**config.mk**
```make
export PLATFORM = ihp-sg13g2
export DESIGN_NAME = uart_tx_arbiter
export DESIGN_NICKNAME = d
export VERILOG_FILES = /design/src/rtl/uart_tx_arbiter.sv
export SDC_FILE = /design/constraint.sdc
export NUM_CORES = 1
export LEC_CHECK = 0
export ABC_AREA = 1
export BUFFER_PORTS_ARGS = -buffer_cell sg13g2_buf_2
export CAP_MARGIN = 20
export CORE_AREA = 30 30 140 143
export DETAILED_ROUTE_END_ITERATION = 6
export DIE_AREA = 0 0 170 173
export PLACE_DENSITY = 0.63
export SYNTH_ARGS = -nofsm -noshare
export SYNTH_HDL_FRONTEND = slang
export SYNTH_SLANG_ARGS = --single-unit
```
**constraint.sdc**
```tcl
create_clock -name clk -period 1.2 [get_ports clk]
set_input_delay 0.18 -clock clk [delete_from_list [all_inputs] [get_ports clk]]
set_output_delay 0.18 -clock clk [all_outputs]
set_load 0.02 [all_outputs]
```
**src/rtl/uart_tx_arbiter.sv**
```systemverilog
// uart_tx_arbiter: round-robin, message-granular sharing of one UART TX FIFO write port
module uart_tx_arbiter #(
    parameter int NUM_REQ     = 4,
    parameter int FIFO_DEPTH  = 4095,
    parameter int MAX_MSG_LEN = 64,
    parameter int TIMEOUT     = 1023
) (
    input  logic                 clk,
    input  logic                 rst,
    input  logic [NUM_REQ-1:0]   req,
    input  logic [NUM_REQ*8-1:0] reqData,
    input  logic [NUM_REQ-1:0]   reqLast,
    output logic [NUM_REQ-1:0]   ack,
    output logic [NUM_REQ-1:0]   grant,
    input  logic                 fifoFull,
    input  logic [11:0]          wrDataCount,
    output logic [7:0]           din,
    output logic                 writeEn,
    output logic                 busy,
    output logic                 timeoutErr,
    output logic                 overrunErr
);
    localparam int IW = NUM_REQ > 1 ? $clog2(NUM_REQ) : 1;
    localparam int BW = $clog2(MAX_MSG_LEN + 1);
    localparam int SW = $clog2(TIMEOUT + 1);

    typedef enum logic {IDLE, XFER} stateT;

    stateT         state;
    logic [IW-1:0] rrPtr, gIdx, pickIdx, nextPtr;
    logic [BW-1:0] byteCnt, byteInc;
    logic [SW-1:0] stallCnt;
    logic          pickAny, spaceOk, accepted, endMsg, stallOut;

    assign spaceOk  = ({1'b0, wrDataCount} + 13'(MAX_MSG_LEN)) <= 13'(FIFO_DEPTH);
    assign ack      = (state == XFER && !fifoFull) ? (grant & req) : '0;
    assign accepted = |ack;
    assign byteInc  = byteCnt + 1'b1;
    assign endMsg   = reqLast[gIdx] || byteInc == BW'(MAX_MSG_LEN);
    assign stallOut = stallCnt == SW'(TIMEOUT - 1);
    assign nextPtr  = (gIdx == IW'(NUM_REQ - 1)) ? '0 : gIdx + IW'(1);
    assign busy     = state == XFER;

    // circular search from rrPtr; lower offsets are visited last so they win
    always_comb begin
        pickIdx = '0;
        pickAny = 1'b0;
        for (int i = NUM_REQ - 1; i >= 0; i--) begin
            if (req[(int'(rrPtr) + i) % NUM_REQ]) begin
                pickIdx = IW'((int'(rrPtr) + i) % NUM_REQ);
                pickAny = 1'b1;
            end
        end
    end

    // arbitration FSM with registered FIFO write port and sticky error flags
    always_ff @(posedge clk or negedge rst) begin
        if (!rst) begin
            state      <= IDLE;
            grant      <= '0;
            gIdx       <= '0;
            rrPtr      <= '0;
            byteCnt    <= '0;
            stallCnt   <= '0;
            din        <= '0;
            writeEn    <= 1'b0;
            timeoutErr <= 1'b0;
            overrunErr <= 1'b0;
        end else if (state == IDLE) begin
            writeEn <= 1'b0;
            if (spaceOk && pickAny) begin
                grant    <= NUM_REQ'(1) << pickIdx;
                gIdx     <= pickIdx;
                byteCnt  <= '0;
                stallCnt <= '0;
                state    <= XFER;
            end
        end else if (accepted) begin
            din      <= reqData[8*gIdx +: 8];
            writeEn  <= 1'b1;
            byteCnt  <= byteInc;
            stallCnt <= '0;
            if (endMsg) begin
                overrunErr <= overrunErr | ~reqLast[gIdx];
                grant      <= '0;
                rrPtr      <= nextPtr;
                state      <= IDLE;
            end
        end else begin
            writeEn  <= 1'b0;
            stallCnt <= stallCnt + 1'b1;
            if (stallOut) begin
                timeoutErr <= 1'b1;
                grant      <= '0;
                rrPtr      <= nextPtr;
                state      <= IDLE;
            end
        end
    end
endmodule

```
Word-level counts from Yosys, hierarchy flattened
Cells that the tools add are included.
{ "word_totals": {"ff_bits": 37, "wordCells": 101, "output_inout_bits": 20} }
{ "classes": {"n_lt_le_gt_ge": 6, "n_addsub": 7, "n_mux": 44, "shift": 2, "n_reduce_logical": 17, "n_bitwise": 8, "n_eq_ne": 7} }
{ "op_table": {"columns": ["op", "n"], "rows": [
  ["$shiftx A32 B6 Y8", 1],
  ["$mux W10", 3],
  ["$mux W4", 6],
  ["$mux W7", 3],
  ["$mux W1", 19],
  ["$mux W2", 8],
  ["$add A12 B7 Y13 const B", 1],
  ["$le A13 B12 Y1 const B", 1],
  ["$lt A3 B4 Y1 const B", 3],
  ["$reduce_and A3 Y1", 4],
  ["$add A10 B1 Y10 const B", 1],
  ["$bmux W1 S2", 5],
  ["$eq A10 B10 Y1 const B", 1],
  ["$add A7 B1 Y7 const B", 1],
  ["$eq A7 B7 Y1 const B", 1],
  ["$lt A2 B3 Y1 const B", 2],
  ["$reduce_and A2 Y1", 3],
  ["$reduce_or A2 Y1", 3],
  ["$add A2 B1 Y2 const B", 2],
  ["$add A2 B2 Y2 const B", 2],
  ["$and A4 B4 Y4", 1],
  ["$ne A2 B1 Y1 const B", 2],
  ["$reduce_bool A2 Y1", 2],
  ["$reduce_or A4 Y1", 1],
  ["10 further kinds", 15]
]} }

Depth between registers and ports, before layout
Gate-level depths: netlist of run 1.
{ "depth": {"depth_word": 13, "mapped_depth": 13} }

Worst setup path before layout of run 1
Ideal clock, no wire load.
{ "synth_path": {"path_type": "reg2reg", "start": "register state (netlist: busy)", "end": "register grant[3]", "stages_incl_launch_ff": 11, "required_ns": 1.083, "arrival_ns": 1.042, "setup_slack_ns": 0.041, "synth_period_minus_slack_ns": 1.159, "path_cell_list": "dfrbpq_1 -> nand2b_2 -> nor2_2 -> nor2_2 -> nand2b_2 -> nand2_1 -> nand2_1 -> nand2_2 -> nor2_2 -> nand2_1 -> nand2_1"} }
{ "synth_via": {"elab_chain_cells": 5} }
{ "synth_lines": {"columns": ["element", "line", "rtl"], "rows": [
  ["from (decl)", "29", "stateT state;"],
  ["from (signal assigned)", "59", "state <= IDLE;"],
  ["from (signal assigned)", "76", "state <= XFER;"],
  ["from (signal assigned)", "87", "state <= IDLE;"],
  ["$logic_and A1 B1 Y1 (*)", "36", "assign ack = (state == XFER && !fifoFull) ? (grant & req) : '0;"],
  ["$mux W4 (*)", "36", null],
  ["net ack[0]", "13", "output logic [NUM_REQ-1:0] ack,"],
  ["$reduce_or A4 Y1 (*)", "37", "assign accepted = |ack;"],
  ["$ne A3 B2 Y1 (no source line) (tied with other cells)", null, null],
  ["$reduce_and A3 Y1 (no source line) / $mux W4 (equally long branches)", null, null],
  ["to (signal assigned)", "72", "grant <= NUM_REQ'(1) << pickIdx;"],
  ["to (decl)", "14", "output logic [NUM_REQ-1:0] grant,"]
]} }
The timed path passes the listed nets; every way through them passes the cells marked *.
A chain may end at the register's enable or synchronous reset.

Final worst setup path of run 1
{ "layout_path": {"start": "register rrPtr[0]", "end": "register grant[2]"} }
{ "layout_via": {"elab_chain_cells": 11} }
{ "layout_lines": {"columns": ["element", "line", "rtl"], "rows": [
  ["from (decl)", "30", "logic [IW-1:0] rrPtr, gIdx, pickIdx, nextPtr;"],
  ["from (signal assigned)", "86", "rrPtr <= nextPtr;"],
  ["from (signal assigned)", "95", "rrPtr <= nextPtr;"],
  ["$add A2 B2 Y2", "49, 50", null],
  ["$bmux W1 S2", "49", "if (req[(int'(rrPtr) + i) % NUM_REQ]) begin"],
  ["$mux W1 (not written as such) (2 in series)", "49", null],
  ["$mux W2 / $mux W1 (equally long branches) (4 in series)", "49", null],
  ["$shl A1 B2 Y4 / $logic_and A1 B1 Y1 (equally long branches)", "72, 71", null],
  ["$mux W4 / $reduce_bool A2 Y1 (equally long branches)", null, null],
  ["$mux W4 / $reduce_and A3 Y1 (equally long branches)", null, null]
]} }
Parallel ways exist; a longest one is shown, timed or not. The select of a mux whose other input is x is not followed.

==> impl_metrics.json, run 1 <==
{
  "place_ws_ps": 33.63,
  "peakVddDrop_uv": 5533,
  "fmax_mhz": 855.2,
  "synthMuxAreaShare_pct": 3.543,
  "synth.cell_area_mm2": 0.004097,
  "status": "complete, no violations",
  "start_kind": "flop",
  "p_per_area_mw_per_mm2": 740.0,
  "antenna_found_initial": 0,
  "critPathArrivalTime_ps": 1290,
  "seq_area_mm2": 0.001814,
  "cts_buffers": 9,
  "start_util_pct": 34.15,
  "drv_fanout": 0,
  "grt_max_degree": 9,
  "multi_input_area_mm2": 0.002025,
  "synth_compound_area_share_pct": 13.68,
  "synth_comb_area_leader": "simple AND/OR/NAND/NOR gates",
  "nets": 467,
  "clk_pin_slew_ps": 50,
  "rsz0062_at_grt": "true",
  "mappedNetlistNets": 353,
  "wl_metal3_um": 4944,
  "startpoint": "rrPtr[0]",
  "final_util_pct": 43.04,
  "fin_crit_sh_pct": 97.45,
  "synth_cell_types": 28,
  "hold_path.class": "input pin to async pin",
  "cts_root_buffer": "buf_4",
  "layout-drive-gt1-share_pct": 30.99,
  "drtAntennaViolNets": 0,
  "synth.avg_cell_area_um2": 13.75,
  "max-cap-violations": 0,
  "yosysWarnings": 1,
  "grt_pass1_vias": 2213,
  "grt_overflow": 0,
  "path_class": "flop to flop",
  "crit_path_end_kind": "flop",
  "die_area_mm2": 0.02941,
  "fin_crit_ps": 1169,
  "port_buffers": 68,
  "n_antenna_cell": 0,
  "drt-wirelength-per-cell_um": 23.19,
  "netlist_instances": 298,
  "dr_wl_metal4_um": 43,
  "synth_simple_gate_area_share_pct": 29.98,
  "die-height_um": 173,
  "cts_tree": "done",
  "synth_xor_xnor_area_share_pct": 1.063,
  "insertion_delay_ps": 230,
  "drc": 0,
  "hold_viol_final": 0,
  "synth_seq_cells": 37,
  "rows": 29,
  "via_per_inst": 5.366,
  "nWellTaps": 0,
  "grt_pass1_wl_um": 13980,
  "reg2reg_from": "rrPtr[0]",
  "fp.dieW_um": 170,
  "clock_path_buffers": 2,
  "stdcell_area_mm2": 0.005164,
  "synth_seq_area_share_pct": 44.24,
  "num-fill-cells": 765,
  "reg2reg_slack_ps": 30,
  "drt_iter0_markers": 95,
  "skew_ps": 8.050,
  "metal2_length_um": 4588,
  "first_pass_iters": 4,
  "maxSlewHeadroom_pct": 91.00,
  "power_leakage_nw": 449.7,
  "htree_num_levels": 3,
  "wirelength_um": 9577,
  "top_level_ports": 75,
  "finalSetupViolations": 0,
  "coreArea_mm2": 0.01200,
  "required_ps": 1320,
  "worst_slew_pin_slew_ps": 225.7,
  "r2r_end": "grant[2]",
  "endpoint": "grant[2]",
  "grt_usage_pct": 4.289,
  "slew_violations": 0,
  "placed_area_mm2": 0.004877,
  "ctsHoldBuffers": 0,
  "r2r_cells": 12,
  "area_growth_pct": 26.04,
  "cp_max_fo": 7,
  "dp.final_hpwl_um": 7789,
  "vias": 2216,
  "cts.sinks": 37,
  "routabilityCongestion": 0.5779,
  "fin_ws_ps": 30.65
}
[cells by family (layout without fill, tap and decap cells)]
logic type / after synthesis / count (layout)
buffers and inverters: 41 / 156
AO/OA/AOI/OAI: 61 / 61
multiplexers: 8 / 8
XOR/XNOR: 3 / 3
flip-flops: 37 / 37
AND/OR/NAND/NOR: 148 / 148
[flip-flops by register name, indices dropped and copies added, names as in the netlist]
name        count
timeoutErr      1
writeEn         1
grant           4
byteCnt         7
din             8
busy            1
rrPtr           2
stallCnt       10
gIdx            2
overrunErr      1
[critical path, stage by stage, from the launching register on]
cell      delay [ps]
dfrbpq_2         190
buf_8             90
inv_8             30
nor2_2            70
nor2_2            60
nor2_2            80
nand2_2           70
a21oi_2          160
inv_4             50
nand2_2           70
buf_2            100
nand2_2           50
nand2_2           30
[cell usage in the layout, fill, tap and decap left out]
cell / instances
nand2_2: 15
inv_2: 2
mux2_1: 8
buf_8: 2
inv_4: 1
buf_1: 34
nand2b_1: 5
a22oi_1: 1
a21oi_2: 3
nor2b_2: 2
xor2_1: 2
o21ai_1: 36
a21oi_1: 21
nand2_1: 60
and2_1: 1
nand3b_1: 1
buf_2: 73
nand3_1: 14
nor2_1: 28
buf_4: 10
inv_1: 33
nand2b_2: 3
nor2b_1: 1
nor3_1: 3
dfrbpq_1: 36
xnor2_1: 1
dfrbpq_2: 1
nor2_2: 15
inv_8: 1
[where the power goes]
| group | total [mW] | switching [mW] | internal (mW) |
|---|---|---|---|
| clock | 0.584 | 0.301 | 0.282 |
| sequential | 2.11 | 0.105 | 2.01 |
| combinational | 1.12 | 0.674 | 0.449 |
[Yosys cell counts (all sizes together)]
library cell | number | area, um^2
a21oi | 24 | 223.2
a22oi | 1 | 10.85
and2 | 1 | 9.072
buf | 7 | 99.79
dfrbpq | 37 | 1813
inv | 34 | 206.8
mux2 | 8 | 145.2
nand2 | 75 | 569.7
nand2b | 8 | 88.91
nand3 | 14 | 127.0
nand3b | 1 | 12.70
nor2 | 43 | 359.3
nor2b | 3 | 34.47
nor3 | 3 | 27.22
o21ai | 36 | 326.6
xnor2 | 1 | 14.52
xor2 | 2 | 29.03
[layer usage]
| layer | share of wire (%) | track usage [%] |
|---|---|---|
| Metal5 | 0 | 0 |
| Metal4 | 0.45 | 0 |
| Metal3 | 52 | 7.980 |
| Metal2 | 48 | 9.255 |
[metrics by stage]
| step | TNS, ps | total power [mW] | instances | hold slack [ps] |
|---|---|---|---|---|
| 6_report | 0 | 3.821 | 413 | 198.5 |
| 5_1_grt | -198.6 | 4.047 | 413 | 188.2 |
| 4_1_cts | 0 | 3.788 | 402 | 200.6 |
| 3_5_place_dp | 0 | 3.208 | 390 | 276.6 |
| 3_3_place_gp | 0 | 3.179 | 390 | 273.3 |
| 2_1_floorplan | 0 | 2.894 | 298 | 260.9 |
[final cells by class]
class                   count  area share, %
flip-flops and latches     37          35.14
inverters                  34          4.006
clock inverters             3         0.3162
multi-input cells         220          39.21
clock buffers               9          2.530
repair buffers            110          18.80
[worst min-delay path by stage]
stage	start	to	slack (ps)	cells after the start
CTS	rst	byteCnt[4]	200	1
finish	rst	byteCnt[4]	200	1
floorplan	byteCnt[2]	byteCnt[2]	260	2
global route	rst	byteCnt[4]	190	1
global placement	overrunErr	overrunErr	270	1
detailed placement	byteCnt[2]	byteCnt[2]	280	2
[what timing repair did]
item                                    in CTS  in global routing
gates resized for setup                      0                 17
setup buffers                                0                 11
endpoints found under the setup margin       0                 11
(Power assumes the default switching activity.)
==> run 2: changes to the inputs <==
Settings changed: RECOVER_POWER set to 50.
==> run 2 against run 1 <==
Effect of this change: sequential cell count did not move; maximum frequency fell by 0.19%; critical endpoint unchanged; worst hold slack improved by 42 ps; register-to-register slack barely moved; utilization fell by 0.12 points; first-iteration DRC count fell by 5.3%; via count did not move; clock power fell by 0.7%; clock skew fell by 0.54 ps.
==> impl_metrics.json, run 2 (synthesis gave the netlist of run 1 again) <==
{
  "hold_depth": 4,
  "reg2reg_slack_ps": 30,
  "cts_tree": "done",
  "drc": 0,
  "path_class": "flop to flop",
  "start_util_pct": 34.15,
  "grt_overflow": 0,
  "max-cap-violations": 0,
  "num-fill-cells": 769,
  "peakVddDrop_uv": 5525,
  "nets": 467,
  "insertion_delay_ps": 230,
  "die-height_um": 173,
  "min-delay-start": "reqData[28]",
  "grt_usage_pct": 4.289,
  "drv_fanout": 0,
  "skew_ps": 7.513,
  "r2r_end": "grant[2]",
  "via_per_inst": 5.366,
  "top_regs": "stallCnt x10, din x8, byteCnt x7",
  "required_ps": 1310,
  "nWellTaps": 0,
  "worst_slew_pin_slew_ps": 233.1,
  "fin_ws_ps": 28.39,
  "first_pass_iters": 4,
  "cts_root_buffer": "buf_4",
  "drt_iter0_markers": 90,
  "cp_max_fo": 7,
  "routabilityCongestion": 0.5779,
  "htree_num_levels": 3,
  "slew_violations": 0,
  "status": "complete, no violations",
  "grt_max_degree": 9,
  "p_per_area_mw_per_mm2": 741.0,
  "maxSlewHeadroom_pct": 90.70,
  "dp.final_hpwl_um": 7789,
  "fin_crit_ps": 1172,
  "grt_pass1_vias": 2213,
  "critPathArrivalTime_ps": 1290,
  "antenna_found_initial": 0,
  "wirelength_um": 9595,
  "cts_buffers": 9,
  "fin_crit_sh_pct": 97.63,
  "fmax_mhz": 853.5,
  "largest_reg_flops": 10,
  "fp.dieW_um": 170,
  "grt_pass1_wl_um": 13980,
  "area_growth_pct": 25.69,
  "reg2reg_from": "rrPtr[0]",
  "hold_viol_final": 0,
  "cts.sinks": 37,
  "n_antenna_cell": 0,
  "clk_pin_slew_ps": 40,
  "crit_path_end_kind": "flop",
  "power_leakage_nw": 449.8,
  "coreArea_mm2": 0.01200,
  "start_kind": "flop",
  "layout_commonest_cell": "buf_2",
  "dp.cells": 390,
  "place_ws_ps": 33.63,
  "drt-wirelength-per-cell_um": 23.23,
  "drtAntennaViolNets": 0,
  "top_register": "stallCnt",
  "mostFrequentLayoutCells": "65 x buf_2, 60 x nand2_1, 42 x buf_1",
  "stdcell_count": 413,
  "power_mw": 3.815,
  "final_util_pct": 42.92,
  "r2r_cells": 12,
  "top_level_ports": 75,
  "rows": 29,
  "die_area_mm2": 0.02941,
  "clock_path_buffers": 2,
  "hold-path-endpoint": "din[4]",
  "hold_path.class": "input pin to flop",
  "holdWs_ps": 240.0,
  "vias": 2216,
  "port_buffers": 68,
  "layout-drive-gt1-share_pct": 29.06,
  "rsz0062_at_grt": "true",
  "finalSetupViolations": 0
}
[run 2: cell types whose count changed in the layout (fill, tap and decap cells not counted)]
cell   before  now
buf_1      34   42
buf_2      73   65
[run 2: how the worst max path moves through the flow]
stage | start | endpoint | cells after the start
global placement | fifoFull | grant[2] | 10
floorplan | busy | grant[3] | 10
detailed placement | fifoFull | grant[3] | 10
global route | rrPtr[0] | grant[2] | 12
finish | rrPtr[0] | grant[2] | 12
CTS | rrPtr[0] | stallCnt[5] | 10
[run 2: final cells by class]
| cell class | instances | area [um^2] | share of cell area [%] |
|---|---|---|---|
| Clock buffer | 9 | 130.6 | 2.537 |
| Clock inverter | 3 | 16.33 | 0.3171 |
| Inverter | 34 | 206.8 | 4.017 |
| Multi-Input combinational cell | 220 | 2025 | 39.32 |
| Sequential cell | 37 | 1814 | 35.24 |
| Timing Repair Buffer | 110 | 956.2 | 18.57 |
[run 2: timing repair]
action	in CTS	in global routing
gates resized for setup	0	17
endpoints found under the setup margin	0	11
hold buffers	0	0
setup buffers	0	11
[run 2: report_power, final]
| part | internal, mW | switching [mW] | total [mW] |
|---|---|---|---|
| Clock | 0.282 | 0.298 | 0.580 |
| Combinational | 0.447 | 0.674 | 1.12 |
| Sequential | 2.01 | 0.105 | 2.11 |
| Total | 2.74 | 1.08 | 3.82 |
[run 2: through the flow]
step / instance area, um^2 / TNS (ps)
2_1_floorplan: 4097 / 0
3_3_place_gp: 4877 / 0
3_5_place_dp: 4877 / 0
4_1_cts: 5024 / 0
5_1_grt: 5149 / -198.6
6_report: 5149 / 0
[run 2: worst max-delay path, cell delays in order (launching register included)]
cell and delay [ps]:
dfrbpq_2 190, buf_8 90, inv_8 30, nor2_2 70, nor2_2 60, nor2_2 80
nand2_2 70, a21oi_2 160, inv_4 50, nand2_2 70, buf_2 100, nand2_2 50
nand2_2 30
[run 2: per-layer routing]
| metal | wire length (um) | vias to the layer above | share of wire [%] | GRT usage, % |
|---|---|---|---|---|
| Metal3 | 4966 | 16 | 52 | 7.980 |
| Metal1 | - | 1213 | - | - |
| Metal2 | 4565 | 987 | 48 | 9.255 |
| Metal5 | 0 | - | 0 | 0 |
| Metal4 | 63 | 0 | 0.66 | 0 |
==> run 3: changes to the inputs <==
Settings changed: ABC_AREA 1 to unset, CORE_AREA 30 30 140 143 to 30 30 117 120, DIE_AREA 0 0 170 173 to 0 0 147 150, PLACE_DENSITY 0.63 to 0.82.
==> run 3 against run 2 <==
Effect of this change: worst hold slack better by 39 ps; wire length down 9.6%; die area down 25%; area after synthesis fell by 6.2%; global-route usage grew 0.91 points; first-iteration DRC count increased by 21%; non-clock buffer count fell by 11; sequential power increased by 14%; utilization rose by 20 points; clock power fell by 4.5%; critical path depth shrank 6; register-to-register slack about the same; largest cell class unchanged; largest power group unchanged; highest routed layer unchanged.
==> impl_metrics.json, run 3 <==
{
  "status": "complete, no violations",
  "nets": 363,
  "required_ps": 1300,
  "skew_ps": 5.892,
  "drc": 0,
  "grt_pass1_wl_um": 12650,
  "via_per_inst": 6.110,
  "cts_root_buffer": "buf_4",
  "area_growth_pct": 23.62,
  "synth_common_cells": "37 x dfrbpq_1, 18 x mux2_1, 18 x nand2_1, 18 x o21ai_1, 14 x nor2_1",
  "worst_slew_pin_slew_ps": 388.4,
  "grt_pass1_vias": 1838,
  "top_level_ports": 75,
  "drt-wirelength-per-cell_um": 28.07,
  "grt_usage_pct": 5.197,
  "synth.most_common_cell": "dfrbpq_1",
  "routabilityCongestion": 0.5713,
  "critPathArrivalTime_ps": 1270,
  "htree_num_levels": 3,
  "yosysWarnings": 1,
  "coreArea_mm2": 0.007512,
  "crit_path_end_kind": "flop",
  "n_antenna_cell": 0,
  "slew_violations": 0,
  "grt_overflow": 0,
  "first_pass_iters": 5,
  "synth_top_flop_cell": "dfrbpq_1",
  "cts.sinks": 37,
  "top_regs": "stallCnt x10, din x8, byteCnt x7",
  "synth.avg_cell_area_um2": 18.65,
  "port_buffers": 68,
  "die-height_um": 150,
  "yosys.area.top_type_share_pct": 47.19,
  "largest_reg_flops": 10,
  "cp_max_fo": 4,
  "placed_area_mm2": 0.004576,
  "grt_max_degree": 9,
  "layout_commonest_cell": "buf_2",
  "insertion_delay_ps": 220,
  "nWellTaps": 0,
  "yosys.area.top_type": "dfrbpq_1",
  "synth.area.top_cells": "dfrbpq_1 47%, mux4_1 8.9%, mux2_1 8.5%, o21ai_1 4.3%, a21o_1 3.6%",
  "dp.final_hpwl_um": 7156,
  "final.setup.tns_ps": 0,
  "cts_tree": "done",
  "fmax_mhz": 851.9,
  "synth_seq_cells": 37,
  "hold_path.class": "input pin to async pin",
  "drtAntennaViolNets": 0,
  "drt_iter0_markers": 109,
  "clock_path_buffers": 2,
  "die_area_mm2": 0.02205,
  "reg2reg_slack_ps": 30,
  "ctsHoldBuffers": 0,
  "vias": 1888,
  "layout-drive-gt1-share_pct": 24.60,
  "clk_pin_slew_ps": 40,
  "p_per_area_mw_per_mm2": 968.6,
  "fp.dieW_um": 147,
  "stdcell_area_mm2": 0.004748,
  "max-cap-violations": 0,
  "netlist_instances": 206,
  "num-fill-cells": 373,
  "mostFrequentLayoutCells": "60 x buf_2, 38 x buf_1, 37 x dfrbpq_1",
  "start_util_pct": 51.14,
  "peakVddDrop_uv": 9054,
  "rows": 23,
  "power_leakage_nw": 201.3,
  "wirelength_um": 8674,
  "cts_buffers": 9,
  "mappedNetlistNets": 261,
  "fin_crit_sh_pct": 97.82,
  "synth_cell_types": 30,
  "drv_fanout": 0,
  "top_register": "stallCnt",
  "start_kind": "flop",
  "hold_viol_final": 0,
  "synth_seq_area_share_pct": 47.19,
  "finalSetupViolations": 0,
  "antenna_found_initial": 0,
  "maxSlewHeadroom_pct": 84.51,
  "fin_crit_ps": 1174,
  "synth.cell_area_mm2": 0.003841,
  "path_class": "flop to flop"
}
[run 3: worst max-delay path, cell delays in order (launching register included)]
cell	delay, ps
dfrbpq_1	210
and4_1	180
and4_1	210
o21ai_1	110
o21ai_1	60
buf_2	120
mux2_1	160
[run 3: per-layer routing]
metal   vias to the layer above  global-route usage [%]  wire length [um]
Metal5                        -                       0                 0
Metal1                      997                       -                 -
Metal4                        0                       0               232
Metal2                      857                   13.85              4925
Metal3                       34                   7.707              3516
[run 3: stage by stage]
stage / cells / hold WS (ps) / util (%) / power [mW] / worst slack [ps]
2_1_floorplan: 206 / 267.4 / - / 3.608 / 59.63
3_5_place_dp: 292 / 278.4 / 60.92 / 4.079 / -13.15
5_1_grt: 309 / 287.7 / 63.21 / 4.818 / -0.7701
3_3_place_gp: 292 / 273.9 / 60.92 / 4.031 / 16.88
6_report: 309 / 279.0 / 63.21 / 4.599 / 26.19
4_1_cts: 306 / 201.3 / 63.09 / 4.645 / 44.52
[run 3: worst paths after layout]
path / start / depth (start not counted) / endpoint
worst max-delay path: byteCnt[0] / 6 / grant[3]
worst min-delay path: rst / 1 / byteCnt[3]
worst max register to register: byteCnt[0] / 6 / grant[3]
worst min register to register: timeoutErr / 1 / timeoutErr
max in group asynchronous: rst / 2 / din[3]
min in group clk: timeoutErr / 1 / timeoutErr
[run 3: where the power goes]
| part | internal [mW] | total, mW | switching [mW] |
|---|---|---|---|
| clock network | 0.282 | 0.554 | 0.272 |
| registers | 2.20 | 2.41 | 0.205 |
| logic | 0.868 | 1.64 | 0.769 |
| total | 3.35 | 4.60 | 1.25 |
[run 3: logic make-up (layout without fill, tap and decap cells)]
family                 count (synthesis)  count (layout)  share of synthesized area [%]
AO/OA/AOI/OAI                         40              40                          10.72
XOR/XNOR                               5               5                          1.890
buffers and inverters                 17             120                          3.448
flip-flops                            37              37                          47.19
multiplexers                          27              27                          17.43
AND/OR/NAND/NOR                       80              80                          19.32
[run 3: layout make-up]
cell class / instances / area [um^2] / share of cell area, %
flip-flops and latches: 37 / 1813 / 38.17
multi-input cells: 152 / 1903 / 40.08
inverters: 9 / 50.80 / 1.070
clock buffers: 9 / 130.6 / 2.751
clock inverters: 3 / 16.33 / 0.3439
repair buffers: 99 / 834.6 / 17.58
[run 3: what timing repair did]
item | CTS | global route
setup endpoints to repair | 4 | 6
gates resized for setup | 0 | 1
setup buffers | 2 | 3
endpoints found under the hold margin | 0 | 0
gates cloned | 0 | 0
pin swaps | 2 | 4
